[src/rtl/fifo_bridge_tx_encoder_if.sv]
// Token stream in, code-word stream out toward the FIFO bridge write port.
// slave is the encoder's view; master is the view of whatever drives it.
interface fifo_bridge_tx_encoder_if #(
  parameter int SYMW = 5
) ();
  logic [SYMW-1:0] in_sym;
  logic            in_valid;
  logic            in_ready;
  logic [SYMW-2:0] wdata;
  logic            winc;
  logic            wfull;

  modport master (output in_sym, in_valid, wfull, input in_ready, wdata, winc);
  modport slave  (input in_sym, in_valid, wfull, output in_ready, wdata, winc);
endinterface

[src/rtl/fifo_bridge_tx_encoder.sv]
// fifo_bridge_tx_encoder: write-side feeder for the FIFO bridge (wclk domain).
// One-hot tokens are encoded to SYMW-1 bit code words, queued in a small
// circular buffer, and presented to the bridge through a single holding
// register that is held while wfull is high.
// Optional feature macro: TX_ERRCNT_EN (saturating multi-hot token counter).
module fifo_bridge_tx_encoder #(
  parameter int SYMW   = 5,
  parameter int BUF_AW = 2,
  parameter int ERRW   = 8
) (
  input  logic                  wclk,
  input  logic                  rst_n,
  fifo_bridge_tx_encoder_if.slave bus,
  output logic [BUF_AW:0]       buf_level,
  output logic                  busy,
  output logic [ERRW-1:0]       err_cnt
);
  localparam int CW    = SYMW - 1;
  localparam int LW    = BUF_AW + 1;
  localparam int DEPTH = 1 << BUF_AW;
  localparam int CNTW  = $clog2(SYMW + 1);

  localparam logic [1:0] IDLE  = 2'd0;
  localparam logic [1:0] SEND  = 2'd1;
  localparam logic [1:0] STALL = 2'd2;

  logic [CW-1:0]   mem [DEPTH];
  logic [BUF_AW:0] wptr, rptr;
  logic [1:0]      state;
  logic [CW-1:0]   hold;
  logic [CNTW-1:0] ones;
  logic            tok_one, acc, push, pop, empty;

  // Popcount of the token: exactly one bit set is a legal symbol.
  always_comb begin
    ones = '0;
    for (int i = 0; i < SYMW; i++) ones = ones + CNTW'(bus.in_sym[i]);
  end

  assign tok_one      = (ones == CNTW'(1));
  assign buf_level    = wptr - rptr;
  assign empty        = (wptr == rptr);
  assign bus.in_ready = (buf_level != LW'(DEPTH));
  assign acc          = bus.in_valid & bus.in_ready;
  // The MSB token encodes to all-zeros, so the code is simply the low bits.
  assign push         = acc & tok_one;
  // Holder refills when it is empty or its word is consumed this edge.
  assign pop          = ~empty & ((state == IDLE) | ~bus.wfull);
  assign bus.winc     = (state != IDLE);
  assign bus.wdata    = hold;
  assign busy         = ~empty | bus.winc;

  // Buffer storage; contents need no reset, only the pointers do.
  always_ff @(posedge wclk) begin
    if (push) mem[wptr[BUF_AW-1:0]] <= bus.in_sym[CW-1:0];
  end

  // Circular pointers, one extra bit so full and empty differ.
  always_ff @(posedge wclk or negedge rst_n) begin
    if (!rst_n) begin
      wptr <= '0;
      rptr <= '0;
    end else begin
      if (push) wptr <= wptr + LW'(1);
      if (pop)  rptr <= rptr + LW'(1);
    end
  end

  // Output stage: hold the current word until the bridge takes it.
  always_ff @(posedge wclk or negedge rst_n) begin
    if (!rst_n) begin
      state <= IDLE;
      hold  <= '1;
    end else begin
      case (state)
        IDLE: begin
          if (!empty) begin
            hold  <= mem[rptr[BUF_AW-1:0]];
            state <= bus.wfull ? STALL : SEND;
          end
        end
        SEND, STALL: begin
          if (bus.wfull) begin
            state <= STALL;
          end else if (!empty) begin
            hold  <= mem[rptr[BUF_AW-1:0]];
            state <= SEND;
          end else begin
            hold  <= '1;
            state <= IDLE;
          end
        end
        default: begin
          hold  <= '1;
          state <= IDLE;
        end
      endcase
    end
  end

`ifdef TX_ERRCNT_EN
  logic tok_multi;
  assign tok_multi = (ones > CNTW'(1));

  // Saturating count of accepted multi-hot tokens.
  always_ff @(posedge wclk or negedge rst_n) begin
    if (!rst_n)                              err_cnt <= '0;
    else if (acc && tok_multi && err_cnt != '1) err_cnt <= err_cnt + ERRW'(1);
  end
`else
  assign err_cnt = '0;
`endif
endmodule

[src/flat_wrapper.sv]
// flat-port wrapper written by rule: the top's interface ports become plain ports
module fifo_bridge_tx_encoder_flat 
#(
  parameter int SYMW   = 5,
  parameter int BUF_AW = 2,
  parameter int ERRW   = 8
)
  (wclk, rst_n, buf_level, busy, err_cnt, bus_in_sym, bus_in_valid, bus_wfull, bus_in_ready, bus_wdata, bus_winc);
  fifo_bridge_tx_encoder_if #(.SYMW(SYMW)) bus_i ();
  input  logic wclk;
  input  logic rst_n;
  output logic [BUF_AW:0] buf_level;
  output logic busy;
  output logic [ERRW-1:0] err_cnt;
  input wire logic [$bits(bus_i.in_sym)-1:0] bus_in_sym;
  input wire logic [$bits(bus_i.in_valid)-1:0] bus_in_valid;
  input wire logic [$bits(bus_i.wfull)-1:0] bus_wfull;
  output wire logic [$bits(bus_i.in_ready)-1:0] bus_in_ready;
  output wire logic [$bits(bus_i.wdata)-1:0] bus_wdata;
  output wire logic [$bits(bus_i.winc)-1:0] bus_winc;
  assign bus_i.in_sym = bus_in_sym;
  assign bus_i.in_valid = bus_in_valid;
  assign bus_i.wfull = bus_wfull;
  assign bus_in_ready = bus_i.in_ready;
  assign bus_wdata = bus_i.wdata;
  assign bus_winc = bus_i.winc;
  fifo_bridge_tx_encoder #(.SYMW(SYMW), .BUF_AW(BUF_AW), .ERRW(ERRW)) u_core (.wclk(wclk), .rst_n(rst_n), .bus(bus_i), .buf_level(buf_level), .busy(busy), .err_cnt(err_cnt));
endmodule
[config.mk]
export PLATFORM = asap7
export DESIGN_NAME = fifo_bridge_tx_encoder_flat
export DESIGN_NICKNAME = d
export VERILOG_FILES = /design/src/rtl/fifo_bridge_tx_encoder_if.sv /design/src/rtl/fifo_bridge_tx_encoder.sv /design/src/flat_wrapper.sv
export SDC_FILE = /design/constraint.sdc
export NUM_CORES = 1
export LEC_CHECK = 0
export ABC_AREA = 1
export BUFFER_PORTS_ARGS = -buffer_cell BUFx4_ASAP7_75t_R
export CAP_MARGIN = 20
export CORE_ASPECT_RATIO = 0.8
export CORE_MARGIN = 0.75
export CORE_UTILIZATION = 45
export CORNER = BC
export CTS_CLUSTER_DIAMETER = 40
export DETAILED_ROUTE_END_ITERATION = 8
export PLACE_DENSITY_LB_ADDON = 0.15
export SLEW_MARGIN = 10
export SYNTH_ARGS = -nofsm -noshare
export SYNTH_HDL_FRONTEND = slang
export SYNTH_SLANG_ARGS = --single-unit
[constraint.sdc]
# times in ps, capacitances in fF
create_clock -name wclk -period 250 [get_ports wclk]
set_input_delay 50 -clock wclk [delete_from_list [all_inputs] [get_ports wclk]]
set_output_delay 50 -clock wclk [all_outputs]
set_load 0.5 [all_outputs]
==> results of run 1 <==
[Yosys cell counts, drive strengths merged]
| cell type | number |
|---|---|
| AO21 | 10 |
| NAND2 | 32 |
| AND4 | 2 |
| AND2 | 4 |
| XOR2 | 8 |
| BUF | 16 |
| DFFHQN | 16 |
| OA21 | 5 |
| AOI21 | 5 |
| TIELO | 1 |
| NOR2 | 16 |
| AND3 | 4 |
| DFFASRHQN | 12 |
| XNOR2 | 6 |
| NAND3 | 16 |
| INV | 40 |
| OAI21 | 23 |
| FA | 1 |
| TIEHI | 1 |
[worst max path at each step]
| stage | from | cells after the start | to | slack, ps |
|---|---|---|---|---|
| final | u_core.wptr[1]$_DFFE_PN0P_ | 7 | busy | 1 |
| after global placement | bus_in_sym[1] | 9 | u_core.mem[2][0]$_DFFE_PP_ | 18 |
| after CTS | u_core.wptr[1]$_DFFE_PN0P_ | 5 | bus_in_ready | -0.7 |
| after detailed placement | bus_in_sym[0] | 8 | u_core.mem[2][0]$_DFFE_PP_ | 15 |
| after floorplan | u_core.rptr[0]$_DFFE_PN0P_ | 11 | u_core.mem[3][0]$_DFFE_PP_ | 10 |
| after global routing | u_core.wptr[1]$_DFFE_PN0P_ | 7 | busy | -6 |
[power breakdown]
| group | switching (uW) | internal, uW | total (uW) |
|---|---|---|---|
| Combinational | 426 | 427 | 853 |
| Clock | 52.8 | 26.2 | 79.0 |
| Sequential | 53.5 | 312 | 365 |
| Total | 532 | 765 | 1300 |
[layout make-up]
type | instances | area (sq um)
well taps | 50 | 1.46
flip-flops and latches | 28 | 9.21
clock buffers | 4 | 0.335
multi-input cells | 132 | 15.3
repair buffers | 37 | 3.69
fillers | 347 | 26.8
tie cells | 20 | 0.875
inverters | 40 | 1.78
[cell families after synthesis]
kind of cell / count (synthesis) / share of synthesized area [%]
adder cells (fa/ha/maj): 1 / 0.729
XOR/XNOR: 14 / 8.18
AO/OA/AOI/OAI: 43 / 16.6
other: 2 / 0.313
buffers and inverters: 56 / 12.4
flip-flops: 28 / 32.9
AND/OR/NAND/NOR: 74 / 28.9
[routing by layer]
layer	vias to the layer above	wire length, um
M6	0	0
M1	721	-
M3	70	211
M4	18	27
M5	0	10
M7	-	0
M2	923	197
[flip-flops by register name, summed over array words and instances, names as in the netlist]
register	flops
u_core.bus.wdata	4
u_core.mem	16
u_core.rptr	3
u_core.state	2
u_core.wptr	3
[cells in the final DEF, fill, tap and decap left out, drive strengths merged]
master | synthesis | layout
AND2 | 4 | 4
AND3 | 4 | 4
AND4 | 2 | 2
AO21 | 10 | 10
AOI21 | 5 | 5
BUF | 16 | 41
DFFASRHQN | 12 | 12
DFFHQN | 16 | 16
FA | 1 | 1
INV | 40 | 40
NAND2 | 32 | 32
NAND3 | 16 | 16
NOR2 | 16 | 16
OA21 | 5 | 5
OAI21 | 23 | 23
TIEHI | 1 | 12
TIELO | 1 | 8
XNOR2 | 6 | 6
XOR2 | 8 | 8
[repair_timing]
item / 4_1_cts / 5_1_grt
setup buffers: 3 / 7
gates resized for setup: 1 / 2
gates cloned: 0 / 0
pin swaps: 0 / 6
endpoints found under the setup margin: 2 / 2
[metrics by stage]
step / util, % / hold slack [ps]
2_1_floorplan: - / 24.2
3_3_place_gp: 52.6 / 38.0
3_5_place_dp: 52.6 / 38.4
4_1_cts: 53.7 / 6.57
5_1_grt: 54.9 / 4.62
6_report: 54.9 / 6.96
==> results_dict.tcl, run 1 <==
set metrics [dict create \
    synth_top_cell_area_share_pct 16.7 \
    start_util_pct 47.1 \
    maxSlewViolCount 0 \
    cp_max_fo 4 \
    fin_cells 311 \
    required_ps 200 \
    synthCells 218 \
    path_cells "BUFx3, XOR2x2, NOR2x2, NAND2x2, NOR2x1, INVx1, BUFx4f" \
    rsz0062_at_grt "yes" \
    drt_iter0_markers 21 \
    path_buf_inv 3 \
    grt_pass1_vias 1659 \
    ys_seq_elements 28 \
    cts_hold_buf 0 \
    grtUsagem2_pct 16.1 \
    setup_viol 0 \
    slew_headroom_pct 75.0 \
    fmax_ghz 4.02 \
    antennaDiodeCount 0 \
    reg2regPathDepth 11 \
    grt_use_total_pct 6.52 \
    slowest_stage "DFFASRHQNx1" \
    worst_ep_arrival_time_ps 199 \
    drc 0 \
    clkLatencyLatePin_ps 38 \
    ant_nets 0 \
    final.min_clock_period_ps 249 \
    die-area_sq_um 88.3 \
    yosysSeqAreaShare_pct 32.9 \
    max-vdd-ir-drop_mv 8.89 \
    vias 1732 \
    viasPerCell 5.57 \
    drive_gt1_share_pct 27.2 \
    placedInstanceArea_sq_um 31.3 \
    finalHoldViolations 0 \
    num_rows 25 \
    grt_overflow_total 0 \
    syn_avg_cell_area_sq_um 0.128 \
    worst_pin_slew_ps 80.0 \
    tritoncts "built" \
    timing.rr.end "u_core.wptr[1]$_DFFE_PN0P_" \
    numPortBuffers 18 \
    root_buffer "BUFx2" \
    power_uw 1300 \
    place.gp.congestion 0.550 \
    wl_per_cell_um 1.43 \
    min_path_type "in -> async" \
    grt_first_pass_wirelength_um 759 \
    start_kind "flip-flop" \
    grt_use_m4_pct 1.94 \
    yosysWarningCount 1 \
    clk_pin_slew_ps 36 \
    fin_skew_ps 3.50 \
    r2r_setup_slack_ps 13 \
    grtUsagem3_pct 12.4 \
    clockBufferDepth 2 \
    ys_top_cells_by_area "DFFHQNx1 (17%), DFFASRHQNx1 (16%), OAI21x1 (9.6%), NAND3x1 (9.2%), NAND2x1 (8.8%)" \
    worstSetupPathType "reg -> out" \
    timing.final.crit_share_pct 99.6 \
    placed_cells 297 \
    coreArea_sq_um 59.4 \
    die-width_um 10.3 \
    status "complete, no violations" \
    netlist_area_sq_um 28.0 \
    area_growth_pct 16.6 \
    io-pin-count 27 \
    yosysTopAreaCell "DFFHQNx1" \
    grt_max_degree 19 \
    dpl.hpwl_um 351 \
    reg2reg_from "u_core.rptr[0]$_DFFE_PN0P_" \
    slowest_delay_ps 51 \
    h-tree-depth 1 \
    design_area_sq_um 32.6 \
    ys_types 28 \
    cellPowerDensity_nw_per_um2 39800 \
    finalSetupTns_ps 0 \
    cap_violations 0 \
    drt_wl_total_um 446 \
    fp.dieH_um 8.55 \
    preCtsSetupSlack_ps 15.5 \
    cts_made_buffers 3 \
    crit_family "flip-flops" \
    fin_nets 272 \
    cts.sinks 28 \
    post-route-worst-setup-slack_ps 1.03 \
    busiest_layer "M2" \
    end_kind "output port" \
    leakagePower_uw 0.0190 \
    drt_first_pass_iters 2 \
]
Note: power is estimated with default switching activity, not from simulation.
==> run 2, diff against run 1 <==
- GPL_TIMING_DRIVEN: default -> 0
==> results_dict.tcl, run 2 (synthesis gave the netlist of run 1 again) <==
set metrics [dict create \
    cap_violations 0 \
    dpl.hpwl_um 347 \
    worstSetupPathType "reg -> out" \
    start_util_pct 47.1 \
    grt_max_degree 16 \
    grt_use_total_pct 6.57 \
    viasPerCell 5.54 \
    num_rows 25 \
    max-vdd-ir-drop_mv 8.68 \
    fp.dieH_um 8.55 \
    wl_m2_um 208 \
    r2r_setup_slack_ps 18 \
    drive_gt1_share_pct 30.5 \
    grt_overflow_total 0 \
    setup_viol 0 \
    dr_wl_m3_um 213 \
    timing.rr.end "u_core.mem[2][0]$_DFFE_PP_" \
    power.switching_uw 537 \
    drc 0 \
    die-width_um 10.3 \
    finalHoldViolations 0 \
    wl_per_cell_um 1.40 \
    die-area_sq_um 88.3 \
    timing.final.crit_share_pct 96.5 \
    final.min_clock_period_ps 241 \
    maxSlewViolCount 0 \
    end_kind "output port" \
    p_comb_share_pct 65.9 \
    worst_pin_slew_ps 56.1 \
    reg2reg_from "u_core.rptr[0]$_DFFE_PN0P_" \
    layout_commonest_cell "INVx1" \
    ant_nets 0 \
    worst_ep_arrival_time_ps 191 \
    vias 1784 \
    place.gp.congestion 0.539 \
    cts.sinks 28 \
    leakagePower_uw 0.0205 \
    reg2regPathDepth 13 \
    numPortBuffers 14 \
    power.share.clock_pct 6.5 \
    cts_made_buffers 3 \
    fmax_ghz 4.15 \
    root_buffer "BUFx2" \
    rsz0062_at_grt "no" \
    drt_iter0_markers 24 \
    h-tree-depth 1 \
    internal-power_uw 780 \
    largest_register_ffs 16 \
    final_util_pct 57.1 \
    drt_first_pass_iters 2 \
    clkLatencyLatePin_ps 38 \
    coreArea_sq_um 59.4 \
    p_seq_share_pct 27.6 \
    swShare_pct 40.8 \
    required_ps 200 \
    whs_ps 7.26 \
    fin_nets 283 \
    cp_max_fo 7 \
    grt_first_pass_wirelength_um 761 \
    antennaDiodeCount 0 \
    drt_wl_total_um 452 \
    cellPowerDensity_nw_per_um2 38800 \
    route.m4.wl_um 20 \
    area_growth_pct 21.2 \
    clockBufferDepth 2 \
    fin_skew_ps 3.63 \
    grt_pass1_vias 1681 \
    slew_headroom_pct 82.5 \
    start_kind "flip-flop" \
    final_cell_mix "INVx1 (38), NAND2x1 (26), OAI21x1 (23)" \
    clk_pin_slew_ps 36 \
    min_path_type "in -> async" \
    tritoncts "built" \
    io-pin-count 27 \
    status "complete, no violations" \
]
run 2: critical path: stages, from the launching register on:
cell,delay [ps]
DFFASRHQNx1,48
BUFx6f,18
INVx6,8
NAND2x2,7
FAx1,17
XNOR2x2,33
NAND2x2,10
BUFx4f,13
run 2: how the worst max path moves through the flow:
| stage | from | endpoint | cells after the start |
|---|---|---|---|
| 3_5_place_dp | u_core.rptr[0]$_DFFE_PN0P_ | u_core.mem[2][2]$_DFFE_PP_ | 11 |
| 5_1_grt | u_core.rptr[0]$_DFFE_PN0P_ | bus_in_ready | 7 |
| 3_3_place_gp | u_core.rptr[0]$_DFFE_PN0P_ | u_core.mem[2][2]$_DFFE_PP_ | 11 |
| 2_1_floorplan | u_core.rptr[0]$_DFFE_PN0P_ | u_core.mem[3][0]$_DFFE_PP_ | 11 |
| 6_report | u_core.rptr[0]$_DFFE_PN0P_ | bus_in_ready | 7 |
| 4_1_cts | u_core.wptr[0]$_DFFE_PN0P_ | busy | 7 |
run 2: per-stage QoR:
step	std cells	setup TNS, ps	setup WS, ps	area (sq um)	total power [uW]
2_1_floorplan	236	0	9.98	28.8	1000
3_3_place_gp	300	-55.3	-6.88	31.7	1150
3_5_place_dp	300	-62.7	-7.83	31.7	1150
4_1_cts	312	0	0.0687	33.0	1290
5_1_grt	322	0	0.431	33.9	1370
6_report	322	0	8.78	33.9	1320
run 2: what timing repair did:
item / in CTS / in global routing
pin swaps: 4 / 9
resized for setup: 6 / 4
setup buffers: 8 / 10
endpoints found under the setup margin: 15 / 12
hold buffers: 0 / 0
run 2: layout make-up:
| type | count | area (sq um) |
|---|---|---|
| fill | 327 | 25.5 |
| multi-input combinational | 132 | 15.3 |
| sequential | 28 | 9.21 |
| timing repair buffer | 32 | 3.09 |
| inverter | 40 | 1.84 |
| buffer | 16 | 1.74 |
| tap | 50 | 1.46 |
| tie | 20 | 0.875 |
| clock buffer | 4 | 0.394 |
run 2: power by group through the flow:
stage / clock network, uW / registers [uW] / logic [uW]
global route: 91.5 / 369 / 912
finish: 85.8 / 364 / 867
global placement: 0 / 379 / 769
CTS: 87.4 / 364 / 837
detailed placement: 0 / 379 / 771
floorplan: 0 / 371 / 634
run 2: metal layers:
layer	share of wire (%)	track usage, %
M4	4.4	2.03
M3	47	12.9
M2	46	15.7
M5	2.0	1.09
M6	0	0
M7	0	0
==> run 3, diff against run 2 <==
- CTS_CLUSTER_DIAMETER: 40 -> 30
- MAX_ROUTING_LAYER: default -> M5
==> results_dict.tcl, run 3 (synthesis gave the netlist of run 1 again) <==
set metrics [dict create \
    status "complete, no violations" \
    grtUsagem2_pct 15.9 \
    wl_m2_um 209 \
    root_buffer "BUFx2" \
    maxSlewViolCount 0 \
    largest_register_ffs 16 \
    ff_latch_area_sq_um 9.21 \
    grt_use_m4_pct 1.85 \
    placedInstanceArea_sq_um 31.7 \
    p_seq_share_pct 27.4 \
    max-vdd-ir-drop_mv 8.83 \
    area_growth_pct 21.5 \
    r2r_setup_slack_ps 21 \
    setup_viol 0 \
    grt_use_total_pct 8.54 \
    design_area_sq_um 34.0 \
    drc 0 \
    grt_max_degree 16 \
    fin_skew_ps 4.11 \
    internal-power_uw 786 \
    drive_gt1_share_pct 30.8 \
    grt_pass1_vias 1682 \
    grt_overflow_total 0 \
    nFillCells 330 \
    whs_ps 7.51 \
    viasPerCell 5.49 \
    fin_nets 284 \
    dpl.hpwl_um 347 \
    drt_wl_total_um 457 \
    multi_input_area_sq_um 15.3 \
    post-route-worst-setup-slack_ps 6.95 \
    worst_pin_slew_ps 55.5 \
    grtUsagem3_pct 12.9 \
    die-area_sq_um 88.3 \
    start_util_pct 47.1 \
    die-width_um 10.3 \
    vias 1772 \
    min_path_type "in -> async" \
    tritoncts "built" \
    ant_nets 0 \
    path_cells "BUFx6f, XOR2x2, NOR2x2, NAND2x2, NOR2x1, INVx1, BUFx4" \
    crit_family "flip-flops" \
    clockBufferDepth 2 \
    worstSetupPathType "reg -> out" \
    preCtsSetupSlack_ps -7.95 \
    slew_headroom_pct 82.7 \
    clk_pin_slew_ps 36 \
    timing.final.crit_share_pct 97.2 \
    cts_hold_buf 0 \
    finalHoldViolations 0 \
    power.switching_uw 539 \
    route.m4.wl_um 20 \
    final.min_clock_period_ps 243 \
    slowest_delay_ps 47 \
    dr_wl_m3_um 216 \
    busiest_layer "M2" \
    swShare_pct 40.7 \
    numPortBuffers 14 \
    cap_violations 0 \
    fp.dieH_um 8.55 \
    worst_ep_arrival_time_ps 193 \
    start_kind "flip-flop" \
    drt_iter0_markers 26 \
    cellPowerDensity_nw_per_um2 38900 \
    clkLatencyLatePin_ps 38 \
    cts.sinks 28 \
    grt_first_pass_wirelength_um 766 \
    rsz0062_at_grt "no" \
    antennaDiodeCount 0 \
    io-pin-count 27 \
    wl_per_cell_um 1.41 \
    final_cell_mix "INVx1 (38), NAND2x1 (26), OAI21x1 (23)" \
    drt_first_pass_iters 2 \
    power_uw 1320 \
    h-tree-depth 1 \
    coreArea_sq_um 59.4 \
    cts_made_buffers 3 \
    path_buf_inv 3 \
    fmax_ghz 4.11 \
    end_kind "output port" \
    num_rows 25 \
    leakagePower_uw 0.0206 \
    slowest_stage "DFFASRHQNx1" \
    required_ps 200 \
    p_comb_share_pct 66.1 \
    layout_commonest_cell "INVx1" \
    power.share.clock_pct 6.5 \
    place.gp.congestion 0.585 \
    cp_max_fo 6 \
]
[run 3: cell type report]
type,instances,share of cell area (%)
Multi-Input combinational cell,132,45.1
Sequential cell,28,27.1
Timing Repair Buffer,33,9.30
Inverter,40,5.40
Buffer,16,5.10
Tap cell,50,4.29
Tie cell,20,2.57
Clock buffer,4,1.16
[run 3: through the flow]
stage | util, % | instances | TNS [ps]
2_1_floorplan | - | 236 | 0
3_3_place_gp | 53.3 | 300 | -56.6
3_5_place_dp | 53.3 | 300 | -63.9
4_1_cts | 55.6 | 313 | 0
5_1_grt | 57.3 | 323 | 0
6_report | 57.3 | 323 | 0
[run 3: power by group through the flow]
stage,combinational (uW),sequential (uW),clock [uW]
floorplan,634,371,0
finish,876,363,85.8
global placement,769,379,0
CTS,844,364,87.4
global route,920,369,91.5
detailed placement,771,379,0
[run 3: worst reg2reg max path, stage by stage, from the launching register on]
cell and delay (ps):
DFFASRHQNx1 48, BUFx6f 18, INVx6 7, NAND2x2 7
FAx1 17, XNOR2x2 28, NAND2x2 8, BUFx3 16
INVx2 8, NOR2x2 9, NAND2x2 14, BUFx6f 21
OAI21x1 11, NAND2x1 10
[run 3: repair_timing]
action	in CTS	in global routing
setup buffers	9	10
endpoints found under the setup margin	15	12
pin swaps	5	5
gates resized for setup	6	3
[run 3: path summary, 6_finish.rpt]
path                                                       from                              end  cells past startpoint
worst max-delay path                 u_core.wptr[0]$_DFFE_PN0P_                             busy                      7
worst min-delay path                                      rst_n      u_core.state[0]$_DFFE_PN0P_                      1
worst max register to register       u_core.rptr[0]$_DFFE_PN0P_       u_core.mem[2][0]$_DFFE_PP_                     13
worst min register to register  u_core.bus.wdata[1]$_DFFE_PN1P_  u_core.bus.wdata[1]$_DFFE_PN1P_                      1
max in group asynchronous                                 rst_n  u_core.bus.wdata[3]$_DFFE_PN1P_                      1
min in group wclk                                     bus_wfull      u_core.state[1]$_DFFE_PN0P_                      2
[run 3: per-layer routing]
| layer | vias up | part of all wire, % |
|---|---|---|
| M1 | 745 | - |
| M2 | 955 | 46 |
| M3 | 54 | 47 |
| M4 | 18 | 4.4 |
| M5 | 0 | 2.2 |
| M6 | 0 | 0 |
| M7 | - | 0 |
